**src/rtl/result_monitor_if.sv**
```systemverilog
// Bundle of the control, watched-value and status signals of result_monitor.
// The master side (run controller) drives Start/Clear/Values and reads status;
// the slave side is the monitor itself.
interface result_monitor_if #(
    parameter int WIDTH    = 32,
    parameter int CHANNELS = 2,
    parameter int CNT_W    = 16
) ();
    logic                      Start;
    logic                      Clear;
    logic [CHANNELS*WIDTH-1:0] Values;
    logic                      Busy;
    logic                      Done;
    logic                      Timeout;
    logic [CNT_W-1:0]          CycleCount;
    logic [CHANNELS-1:0]       ChangeMask;
    logic [CHANNELS*WIDTH-1:0] Snapshot;

    modport master (
        output Start, Clear, Values,
        input  Busy, Done, Timeout, CycleCount, ChangeMask, Snapshot
    );

    modport slave (
        input  Start, Clear, Values,
        output Busy, Done, Timeout, CycleCount, ChangeMask, Snapshot
    );
endinterface

```
**src/rtl/result_monitor.sv**
```systemverilog
// Result monitor: after a Start request and a short warm-up, watches a set of
// register channels and declares the result settled once every channel has
// stayed unchanged for STABLE_CYCLES consecutive cycles, or times out after
// TIMEOUT_CYCLES monitored cycles. The final values are snapshotted and all
// status is frozen until Clear.
module result_monitor #(
    parameter int WIDTH          = 32,
    parameter int CHANNELS       = 2,
    parameter int STABLE_CYCLES  = 16,
    parameter int WARMUP_CYCLES  = 4,
    parameter int CNT_W          = 16,
    parameter int TIMEOUT_CYCLES = 65535
) (
    input  logic            Clk,
    input  logic            Reset,
    result_monitor_if.slave mon
);

    localparam int VW = CHANNELS * WIDTH;

    localparam logic [2:0] ST_IDLE   = 3'd0;
    localparam logic [2:0] ST_WARMUP = 3'd1;
    localparam logic [2:0] ST_RUN    = 3'd2;
    localparam logic [2:0] ST_DONE   = 3'd3;
    localparam logic [2:0] ST_TOUT   = 3'd4;

    localparam logic [7:0]       WARM_LAST   = 8'(WARMUP_CYCLES - 1);
    localparam logic [CNT_W-1:0] STABLE_VAL  = CNT_W'(STABLE_CYCLES);
    localparam logic [CNT_W-1:0] TIMEOUT_VAL = CNT_W'(TIMEOUT_CYCLES);
    localparam logic [CNT_W-1:0] CNT_ONE     = CNT_W'(1);
    localparam logic [CNT_W-1:0] CNT_MAX     = {CNT_W{1'b1}};
    localparam logic [CNT_W-1:0] CNT_ZERO    = {CNT_W{1'b0}};

    // Per-channel inequality between current and previously sampled values.
    function automatic logic [CHANNELS-1:0] chan_diff(
        input logic [VW-1:0] cur,
        input logic [VW-1:0] prev
    );
        logic [CHANNELS-1:0] d;
        d = {CHANNELS{1'b0}};
        for (int c = 0; c < CHANNELS; c++) begin
            d[c] = (cur[c*WIDTH +: WIDTH] != prev[c*WIDTH +: WIDTH]);
        end
        return d;
    endfunction

    // Saturating increment: sticks at all-ones instead of wrapping.
    function automatic logic [CNT_W-1:0] sat_inc(input logic [CNT_W-1:0] v);
        logic [CNT_W-1:0] r;
        if (v == CNT_MAX) begin
            r = v;
        end else begin
            r = v + CNT_ONE;
        end
        return r;
    endfunction

    // State and datapath registers
    logic [2:0]          state_r;
    logic [7:0]          warm_cnt_r;
    logic [CNT_W-1:0]    stab_cnt_r;
    logic [VW-1:0]       prev_r;
    logic [CNT_W-1:0]    cycle_count_r;
    logic [CHANNELS-1:0] change_mask_r;
    logic [VW-1:0]       snapshot_r;
    logic                busy_r;
    logic                done_r;
    logic                timeout_r;

    // Next-state values
    logic [2:0]          state_nxt_s;
    logic [7:0]          warm_cnt_nxt_s;
    logic [CNT_W-1:0]    stab_cnt_nxt_s;
    logic [VW-1:0]       prev_nxt_s;
    logic [CNT_W-1:0]    cycle_count_nxt_s;
    logic [CHANNELS-1:0] change_mask_nxt_s;
    logic [VW-1:0]       snapshot_nxt_s;

    // RUN-cycle helpers
    logic [CHANNELS-1:0] diff_s;
    logic [CNT_W-1:0]    stab_run_s;
    logic [CNT_W-1:0]    cc_run_s;
    logic                hit_stable_s;
    logic                hit_timeout_s;

    // Compare/count terms used on every RUN cycle.
    always_comb begin
        diff_s = chan_diff(mon.Values, prev_r);
        if (|diff_s) begin
            stab_run_s = CNT_ZERO;
        end else begin
            stab_run_s = stab_cnt_r + CNT_ONE;
        end
        cc_run_s      = sat_inc(cycle_count_r);
        hit_stable_s  = (stab_run_s == STABLE_VAL);
        hit_timeout_s = (cc_run_s == TIMEOUT_VAL);
    end

    // Next-state and next-datapath logic of the monitor FSM.
    always_comb begin
        state_nxt_s       = state_r;
        warm_cnt_nxt_s    = warm_cnt_r;
        stab_cnt_nxt_s    = stab_cnt_r;
        prev_nxt_s        = prev_r;
        cycle_count_nxt_s = cycle_count_r;
        change_mask_nxt_s = change_mask_r;
        snapshot_nxt_s    = snapshot_r;
        case (state_r)
            ST_IDLE: begin
                // Clear has priority over Start here.
                if (!mon.Clear && mon.Start) begin
                    state_nxt_s       = ST_WARMUP;
                    warm_cnt_nxt_s    = 8'd0;
                    stab_cnt_nxt_s    = CNT_ZERO;
                    cycle_count_nxt_s = CNT_ZERO;
                    change_mask_nxt_s = {CHANNELS{1'b0}};
                end else begin
                    state_nxt_s = ST_IDLE;
                end
            end
            ST_WARMUP: begin
                if (mon.Clear) begin
                    state_nxt_s = ST_IDLE;
                end else if (warm_cnt_r == WARM_LAST) begin
                    // Last warm-up cycle seeds the comparison baseline.
                    prev_nxt_s  = mon.Values;
                    state_nxt_s = ST_RUN;
                end else begin
                    warm_cnt_nxt_s = warm_cnt_r + 8'd1;
                end
            end
            ST_RUN: begin
                if (mon.Clear) begin
                    // Abort keeps CycleCount/ChangeMask/Snapshot as they are.
                    state_nxt_s = ST_IDLE;
                end else begin
                    prev_nxt_s        = mon.Values;
                    stab_cnt_nxt_s    = stab_run_s;
                    cycle_count_nxt_s = cc_run_s;
                    change_mask_nxt_s = change_mask_r | diff_s;
                    // Stability is checked first so it wins a same-cycle tie.
                    if (hit_stable_s) begin
                        state_nxt_s    = ST_DONE;
                        snapshot_nxt_s = mon.Values;
                    end else if (hit_timeout_s) begin
                        state_nxt_s    = ST_TOUT;
                        snapshot_nxt_s = mon.Values;
                    end else begin
                        state_nxt_s = ST_RUN;
                    end
                end
            end
            ST_DONE, ST_TOUT: begin
                // Frozen until acknowledged; Start is ignored.
                if (mon.Clear) begin
                    state_nxt_s = ST_IDLE;
                end else begin
                    state_nxt_s = state_r;
                end
            end
            default: begin
                state_nxt_s = ST_IDLE;
            end
        endcase
    end

    // State/datapath registers with synchronous active-low reset; status
    // flags are derived from the next state so they line up with it.
    always_ff @(posedge Clk) begin
        if (!Reset) begin
            state_r       <= ST_IDLE;
            warm_cnt_r    <= 8'd0;
            stab_cnt_r    <= CNT_ZERO;
            prev_r        <= {VW{1'b0}};
            cycle_count_r <= CNT_ZERO;
            change_mask_r <= {CHANNELS{1'b0}};
            snapshot_r    <= {VW{1'b0}};
            busy_r        <= 1'b0;
            done_r        <= 1'b0;
            timeout_r     <= 1'b0;
        end else begin
            state_r       <= state_nxt_s;
            warm_cnt_r    <= warm_cnt_nxt_s;
            stab_cnt_r    <= stab_cnt_nxt_s;
            prev_r        <= prev_nxt_s;
            cycle_count_r <= cycle_count_nxt_s;
            change_mask_r <= change_mask_nxt_s;
            snapshot_r    <= snapshot_nxt_s;
            busy_r        <= (state_nxt_s == ST_WARMUP) || (state_nxt_s == ST_RUN);
            done_r        <= (state_nxt_s == ST_DONE);
            timeout_r     <= (state_nxt_s == ST_TOUT);
        end
    end

    assign mon.Busy       = busy_r;
    assign mon.Done       = done_r;
    assign mon.Timeout    = timeout_r;
    assign mon.CycleCount = cycle_count_r;
    assign mon.ChangeMask = change_mask_r;
    assign mon.Snapshot   = snapshot_r;

endmodule

```
**src/flat_wrapper.sv**
```systemverilog
// flat-port wrapper written by rule: the top's interface ports become plain ports
module result_monitor_flat 
#(
    parameter int WIDTH          = 32,
    parameter int CHANNELS       = 2,
    parameter int STABLE_CYCLES  = 16,
    parameter int WARMUP_CYCLES  = 4,
    parameter int CNT_W          = 16,
    parameter int TIMEOUT_CYCLES = 65535
)
  (Clk, Reset, mon_Start, mon_Clear, mon_Values, mon_Busy, mon_Done, mon_Timeout, mon_CycleCount, mon_ChangeMask, mon_Snapshot);
  result_monitor_if #(.WIDTH(WIDTH), .CHANNELS(CHANNELS), .CNT_W(CNT_W)) mon_i ();
  input  logic Clk;
  input  logic Reset;
  input wire logic [$bits(mon_i.Start)-1:0] mon_Start;
  input wire logic [$bits(mon_i.Clear)-1:0] mon_Clear;
  input wire logic [$bits(mon_i.Values)-1:0] mon_Values;
  output wire logic [$bits(mon_i.Busy)-1:0] mon_Busy;
  output wire logic [$bits(mon_i.Done)-1:0] mon_Done;
  output wire logic [$bits(mon_i.Timeout)-1:0] mon_Timeout;
  output wire logic [$bits(mon_i.CycleCount)-1:0] mon_CycleCount;
  output wire logic [$bits(mon_i.ChangeMask)-1:0] mon_ChangeMask;
  output wire logic [$bits(mon_i.Snapshot)-1:0] mon_Snapshot;
  assign mon_i.Start = mon_Start;
  assign mon_i.Clear = mon_Clear;
  assign mon_i.Values = mon_Values;
  assign mon_Busy = mon_i.Busy;
  assign mon_Done = mon_i.Done;
  assign mon_Timeout = mon_i.Timeout;
  assign mon_CycleCount = mon_i.CycleCount;
  assign mon_ChangeMask = mon_i.ChangeMask;
  assign mon_Snapshot = mon_i.Snapshot;
  result_monitor #(.WIDTH(WIDTH), .CHANNELS(CHANNELS), .STABLE_CYCLES(STABLE_CYCLES), .WARMUP_CYCLES(WARMUP_CYCLES), .CNT_W(CNT_W), .TIMEOUT_CYCLES(TIMEOUT_CYCLES)) u_core (.Clk(Clk), .Reset(Reset), .mon(mon_i));
endmodule
```
**config.mk**
```make
export PLATFORM = ihp-sg13g2
export DESIGN_NAME = result_monitor_flat
export DESIGN_NICKNAME = d
export VERILOG_FILES = /design/src/rtl/result_monitor_if.sv /design/src/rtl/result_monitor.sv /design/src/flat_wrapper.sv
export SDC_FILE = /design/constraint.sdc
export NUM_CORES = 1
export LEC_CHECK = 0
export BUFFER_PORTS_ARGS = -buffer_cell sg13g2_buf_2
export CORE_MARGIN = 22
export CORE_UTILIZATION = 30
export CTS_CLUSTER_DIAMETER = 30
export DETAILED_ROUTE_END_ITERATION = 10
export SYNTH_ARGS = -nofsm -noshare
export SYNTH_HDL_FRONTEND = slang
export SYNTH_SLANG_ARGS = --single-unit
export TNS_END_PERCENT = 1
```
**constraint.sdc**
```tcl
create_clock -name Clk -period 3.65 [get_ports Clk]
set_input_delay 0.73 -clock Clk [delete_from_list [all_inputs] [get_ports Clk]]
set_output_delay 0.73 -clock Clk [all_outputs]
set_load 0.05 [all_outputs]
```
# After elaboration in Yosys (flattened, before gate mapping)
# Cells that the tools add are included.
# W data, S select, Z words.
dict set report word_totals {
  in_bits 68
  memories 0
  register_bits 176
  rom_bits 0
  ramBits 0
  output_inout_bits 85
  latchBits 0
}
dict set report classes {
  n_eq_ne 19
  reduce_logical 14
  div 0
  order_cmp 0
  mux 28
  add_sub_neg 3
  n_shift 0
  bitwise 2
  multipliers 0
}
# operator n
set ops {}
lappend ops {{$mux W64} 5}
lappend ops {{$pmux W64 S2} 1}
lappend ops {{$mux W16} 5}
lappend ops {{$ne A32 B32 Y1} 2}
lappend ops {{$pmux W16 S2} 2}
lappend ops {{$add A16 B1 Y16 const B} 2}
lappend ops {{$eq A16 B16 Y1 const B} 2}
lappend ops {{$mux W8} 3}
lappend ops {{$mux W3} 6}
lappend ops {{$eq A16 B5 Y1 const B} 1}
lappend ops {{$pmux W8 S2} 1}
lappend ops {{$eq A3 B2 Y1 const B} 4}
lappend ops {{$pmux W3 S4} 1}
lappend ops {{$add A8 B1 Y8 const B} 1}
lappend ops {{$eq A8 B2 Y1 const B} 1}
lappend ops {{$reduce_and A4 Y1} 2}
lappend ops {{$reduce_bool A2 Y1} 4}
lappend ops {{$eq A3 B1 Y1 const B} 2}
lappend ops {{$eq A3 B3 Y1 const B} 2}
lappend ops {{$ne A2 B2 Y1 const B} 3}
lappend ops {{$reduce_and A3 Y1} 2}
lappend ops {{$mux W2} 2}
lappend ops {{$ne A2 B1 Y1 const B} 2}
lappend ops {{$pmux W2 S2} 1}
lappend ops {{8 further kinds} 9}

# Logic depth before layout (Yosys ltp)
# Gate-level depths: netlist (run 1).
dict set report depth {
  word_depth 9
  ltp_mapped 10
  ltp_nobuf 7
}

# Worst setup path before layout (run 1)
# OpenSTA, ideal clock, no wires.
dict set report synth_path {
  path_kind {input to register}
  start {input port mon_Values[21]}
  end {register u_core.snapshot_r[0] (netlist: u_core.mon.Snapshot[0])}
  cell_stages 9
  setup_time_ns 0.123
  arrival_time_ns 1.944
  t_required_ns 3.527
  slack_ns 1.583
  path_buffers 3
  path_cell_list {xnor2_1 -> nand4_1 -> nor4_1 -> nand4_1 -> buf_8 -> o21ai_1 -> buf_8 -> buf_8 -> mux2_2}
}
dict set report synth_between {
  elab_chain_cells 6
}
# item line
set synth_rtl {}
lappend synth_rtl {{start: declaration} flat_wrapper.sv:17} ;# input wire logic [$bits(mon_i.Values)-1:0] mon_Values;
lappend synth_rtl {{$ne A32 B32 Y1 *} result_monitor.sv:42} ;# d[c] = (cur[c*WIDTH +: WIDTH] != prev[c*WIDTH +: WIDTH]);
lappend synth_rtl {{$reduce_or A2 Y1 *} result_monitor.sv:89} ;# if (|diff_s) begin
lappend synth_rtl {{$mux W16 *} result_monitor.sv:89}
lappend synth_rtl {{$eq A16 B5 Y1 *} result_monitor.sv:95} ;# hit_stable_s = (stab_run_s == STABLE_VAL);
lappend synth_rtl {{$reduce_bool A2 Y1 (no source line)} --}
lappend synth_rtl {{$reduce_and A3 Y1 (no source line)} --}
lappend synth_rtl {{end signal: assignment} result_monitor.sv:177} ;# snapshot_r <= {VW{1'b0}};
lappend synth_rtl {{end signal: assignment} result_monitor.sv:188} ;# snapshot_r <= snapshot_nxt_s;
lappend synth_rtl {{end: declaration} result_monitor.sv:65} ;# logic [VW-1:0] snapshot_r;
# Mark *: on every way between the ends. The rest lies on a longest branch, timed or not.
# A chain may end at the register's enable or synchronous reset.

# Worst setup path after layout (run 1)
dict set report layout_path {
  start {input port mon_Values[40]}
  end {register u_core.snapshot_r[58] (netlist: u_core.mon.Snapshot[58])}
}
# Same word-level chain as after synthesis.

==> results_dict.tcl, run 1 <==
set metrics [dict create \
    die-area_mm2 0.0803 \
    finalSetupViolCount 0 \
    grt_util_metal3_pct 9.12 \
    grt_pass1_vias 7621 \
    crit_required_ps 3910 \
    utilization_pct 37.2 \
    criticalPathCategory "in2reg" \
    clk_latency_ps 380 \
    p_leak_nw 2350 \
    areaGrowthSynthToFinish_pct 23.2 \
    cp_max_fo 8 \
    post-route-period-util_pct 68.4 \
    grt_max_degree 17 \
    outcome "finished, violations left" \
    cp.arrival_ps 2750 \
    dr.pass1.iters 5 \
    portBuffers 152 \
    cp-end-kind "register" \
    placed_area_mm2 0.0196 \
    grt-busiest-layer "Metal2" \
    final_area_mm2 0.0212 \
    syn_inst 921 \
    dp_hpwl_um 27100 \
    post_drt_via_cell_ratio 5.37 \
    timing.hold.ws_ps 304 \
    synth_ff_type "dfrbpq_1" \
    finalCriticalPeriod_ps 2500 \
    drv_fanout 1 \
    crit_chain "buf_2 > xnor2_1 > nand4_1 > nor4_1 > nand4_1 > o21ai_1 > buf_1 > buf_1 > mux2_2" \
    clock_path_buffers 3 \
    ir_drop_uv 4130 \
    multi_input_area_mm2 0.00772 \
    synth_area_mm2 0.0172 \
    clock_skew_ps 6.44 \
    antenna_found_initial 0 \
    drt-total-wl_um 34500 \
    vias 7081 \
    rows 63 \
    first_iter_violations 218 \
    min_path_type "reg2reg" \
    cts_buffers 49 \
    violations "fanout limit" \
    use_metal2_pct 14.2 \
    cap_violations 0 \
    gp_congestion 0.526 \
    hold_viol_final 0 \
    drc 0 \
    num-fill-cells 3583 \
    final_antenna_net_count 0 \
    metal4_usage_pct 0 \
    critPathLaunchType "input pin" \
    cts.htree.levels 5 \
    ios 153 \
    postCtsSetupRepairBufs 0 \
    nWellTaps 0 \
    track_usage_pct 5.71 \
    grt-ovfl-total 0 \
    ys_warn_count 1 \
    die_w_um 283 \
    core_mm2 0.0569 \
    grt_first_pass_wirelength_um 53100 \
    cts_root_buffer "buf_8" \
    antenna_cells 0 \
    nets 1373 \
    fmax_ghz 0.401 \
    clock-sinks 175 \
    seqCellArea_mm2 0.00857 \
    synth-seq-area-share_pct 49.9 \
    tightest_slew_ps 544 \
    rsz0062_at_grt "false" \
    cts_hold_buffers 0 \
    clkTransAtPathRegs_ps 30 \
    layout-drive-gt1-share_pct 20.7 \
    finalPower_w 0.00472 \
    synth.distinct_cells 35 \
    relSlewSlack_pct 78.3 \
    p_per_area_mw_per_mm2 223 \
    start_util_pct 30.2 \
    cts_resized 0 \
    slew_violations 0 \
    setup-tns-final_ps 0 \
    die_h_um 283 \
    syn_area_per_cell_um2 18.7 \
    slowest_delay_ps 390 \
    ys_ff_latch 175 \
    cts_tree "done" \
    wl_per_cell_um 26.1 \
    slowest_stage "nor4_1" \
]
-- cells in the mapped netlist (20+ instances only) --
cell type,number,area (µm²)
a21oi_1,22,200
a22oi_1,20,217
and2_1,198,1800
buf_1,41,298
dfrbpq_1,175,8570
inv_1,21,114
mux2_1,73,1320
mux2_2,55,1100
nand2_1,35,254
nand4_1,25,272
nor2_1,38,276
o21ai_1,42,381
xnor2_1,65,943
-- final timing paths --
kind,cells past startpoint,from,slack (ps),endpoint
worst max-delay path,9,mon_Values[40],1150,u_core.mon.Snapshot[58]
worst min-delay path,2,u_core.mon.ChangeMask[1],300,u_core.mon.ChangeMask[1]
worst max register to register,9,u_core.stab_cnt_r[5],1290,u_core.mon.Snapshot[58]
worst min register to register,2,u_core.mon.ChangeMask[1],300,u_core.mon.ChangeMask[1]
-- cell type report --
class                      count  area share [%]
tie                          175            5.99
sequential                   175            40.5
inverter                      21           0.540
clock buffer                  49            7.10
multi-input combinational    658            36.4
clock inverter                15           0.385
timing repair buffer         225            9.08
-- worst max-delay path: cells and delay by family --
family / cells / cell delay, ps
AND/OR/NAND/NOR: 3 / 840
multiplexers: 1 / 240
XOR/XNOR: 1 / 150
buffers and inverters: 3 / 640
AO/OA/AOI/OAI: 1 / 150
-- cell families (layout without fill, tap and decap cells) --
kind of cell	count (synthesis)	count (layout)	share of synthesized area [%]
AND/OR/NAND/NOR	370	370	19.8
buffers and inverters	87	310	5.21
flip-flops	175	175	49.9
other	1	175	0.0422
AO/OA/AOI/OAI	95	95	5.47
multiplexers	128	128	14.1
XOR/XNOR	65	65	5.49
-- layout by cell type, fill, tap and decap left out, types with 38 or more instances in the layout --
cell	n
o21ai_1	42
tiehi	175
buf_2	160
mux2_2	55
buf_1	65
dfrbpq_1	175
and2_1	198
xnor2_1	65
nor2_1	38
mux2_1	73
-- report_power, final --
part	internal, W	switching, W
clock	0.00131	0.000652
combinational	0.0000560	0.0000999
sequential	0.00260	0.000000921
-- state kept, by name, summed over array words and instances, names as in the netlist --
name,count
u_core.state_r,3
u_core.mon.Done,1
u_core.mon.Busy,1
u_core.stab_cnt_r,16
u_core.warm_cnt_r,8
u_core.mon.CycleCount,16
u_core.mon.ChangeMask,2
u_core.prev_r,64
u_core.mon.Snapshot,64
-- metrics by stage --
| step | instances | setup slack [ps] |
|---|---|---|
| after floorplan | 1095 | 1580 |
| after global placement | 1254 | 694 |
| after detailed placement | 1254 | 716 |
| after CTS | 1318 | 1110 |
| after global routing | 1318 | 989 |
| final | 1318 | 1150 |
-- metal layers --
layer | wire (µm) | vias up | share of wire [%]
Metal5 | 0 | - | 0
Metal4 | 281 | 0 | 0.82
Metal3 | 15200 | 56 | 44
Metal2 | 19000 | 3156 | 55
Metal1 | - | 3869 | -
Note: power is estimated with default switching activity, not from simulation.
==> inputs of run 2 (changes only) <==
==> constraint.sdc (replaced) <==
create_clock -name Clk -period 2.18 [get_ports Clk]
set_input_delay 0.436 -clock Clk [delete_from_list [all_inputs] [get_ports Clk]]
set_output_delay 0.436 -clock Clk [all_outputs]
set_load 0.05 [all_outputs]
==> results_dict.tcl, run 2 (synthesis gave the netlist of run 1 again) <==
set metrics [dict create \
    cp_max_fo 8 \
    num-fill-cells 3564 \
    cp-end-kind "register" \
    track_usage_pct 5.70 \
    fmax_ghz 0.512 \
    outcome "finished, violations left" \
    clock_path_buffers 3 \
    antenna_cells 0 \
    antenna_found_initial 0 \
    finalCriticalPeriod_ps 1950 \
    post_drt_via_cell_ratio 5.32 \
    clock_skew_ps 16.5 \
    drc 0 \
    criticalPathCategory "reg2reg" \
    seqPwrFrac_pct 55.1 \
    start_util_pct 30.2 \
    dr.pass1.iters 5 \
    violations "fanout limit" \
    nets 1390 \
    clkTransAtPathRegs_ps 30 \
    dp_hpwl_um 27600 \
    cpMostUsedCell "buf_2" \
    timing.hold.ws_ps 241 \
    grt_max_degree 17 \
    intPower_w 0.00665 \
    p_per_area_mw_per_mm2 367 \
    rows 63 \
    first_iter_violations 285 \
    cts_buffers 49 \
    cts_root_buffer "buf_8" \
    die_w_um 283 \
    slew_violations 0 \
    die_h_um 283 \
    combPwrFrac_pct 3.3 \
    cts_tree "done" \
    slowest_delay_ps 260 \
    clock-sinks 175 \
    placed_area_mm2 0.0199 \
    critPathLaunchType "register" \
    slowest_stage "nand4_1" \
    ios 153 \
    core_mm2 0.0569 \
    min_path_type "in2reg" \
    p_leak_nw 2340 \
    pre_cts_slack_ps -289 \
    drt-total-wl_um 35000 \
    grt_first_pass_wirelength_um 52800 \
    nWellTaps 0 \
    tightest_slew_ps 378 \
    ir_drop_uv 5410 \
    final_antenna_net_count 0 \
    power.switching_w 0.00125 \
    final_area_mm2 0.0215 \
    areaGrowthSynthToFinish_pct 25.2 \
    hold_viol_final 0 \
    crit_required_ps 2430 \
    cp.buffers_inverters 3 \
    post-route-period-util_pct 89.6 \
    finalSetupViolCount 0 \
    rsz0062_at_grt "false" \
    power_switching_share_pct 15.9 \
    cts.htree.levels 5 \
    p_clk_share_pct 41.6 \
    cap_violations 0 \
    portBuffers 152 \
    cp.arrival_ps 2210 \
    layout-drive-gt1-share_pct 21.8 \
    final_common_cell "and2_1" \
    setup_slack_ps 226 \
    vias 7102 \
    grt_pass1_vias 7486 \
    crit_chain "nand4_1 > nor4_2 > and4_1 > or2_2 > nand3_1 > o21ai_1 > buf_2 > buf_8 > buf_2 > mux2_2" \
    die-area_mm2 0.0803 \
    relSlewSlack_pct 84.9 \
    wl_per_cell_um 26.2 \
    finalPower_w 0.00790 \
    drv_fanout 1 \
    critPathTopFamily "simple AND/OR/NAND/NOR gates" \
    mostFrequentLayoutCells "198 x and2_1, 175 x dfrbpq_1, 175 x tiehi" \
    clk_latency_ps 380 \
    gp_congestion 0.523 \
    grt-ovfl-total 0 \
    cts_hold_buffers 0 \
]
-- run 2: metrics by stage --
stage | instances | TNS, ps | utilization (%)
after floorplan | 1095 | 0 | -
after global placement | 1270 | -14080 | 35.0
after detailed placement | 1270 | -15890 | 35.0
after CTS | 1334 | 0 | 37.8
after global routing | 1335 | 0 | 37.8
final | 1335 | 0 | 37.8
-- run 2: cell type report --
class / instances / area, µm² / share of cell area (%)
multi-input cells: 658 / 7730 / 35.9
clock inverters: 15 / 81.6 / 0.379
repair buffers: 242 / 2260 / 10.5
tie cells: 175 / 1270 / 5.90
inverters: 21 / 114 / 0.531
flip-flops and latches: 175 / 8570 / 39.8
clock buffers: 49 / 1500 / 6.98
-- run 2: power by group through the flow --
stage                     Clock, W  Combinational (W)  Sequential (W)
after floorplan                  0           0.000147         0.00440
after global placement           0           0.000258         0.00440
after detailed placement         0           0.000259         0.00440
after CTS                  0.00336           0.000261         0.00435
after global routing       0.00349           0.000297         0.00435
final                      0.00328           0.000261         0.00436
-- run 2: worst paths after layout --
check                                          start                 endpoint  slack, ps  cells past startpoint
worst max-delay path            u_core.stab_cnt_r[5]  u_core.mon.Snapshot[49]        230                     10
worst min-delay path                       mon_Clear        u_core.state_r[2]        240                      2
worst max register to register  u_core.stab_cnt_r[5]  u_core.mon.Snapshot[49]        230                     10
worst min register to register  u_core.warm_cnt_r[7]     u_core.warm_cnt_r[7]        300                      2
-- run 2: metal layers --
| metal | vias up | wire [µm] | global-route usage (%) |
|---|---|---|---|
| Metal4 | 2 | 567 | 0 |
| Metal1 | 3914 | - | - |
| Metal2 | 3087 | 19400 | 14.6 |
| Metal5 | - | 4 | 0 |
| Metal3 | 99 | 15100 | 8.82 |
-- run 2: repair_timing --
action	4_1_cts	5_1_grt
endpoints found under the hold margin	0	0
gates resized for setup	0	1
setup buffers	0	1
setup endpoints to repair	0	61
-- run 2: worst register-to-register path: cells and delay by family (launching register included) --
family	cells	stage delay, ps
buffers and inverters	3	380
AOI/OAI and AO/OA	1	130
DFF	1	250
and+or+nand+nor	5	860
muxes	1	210
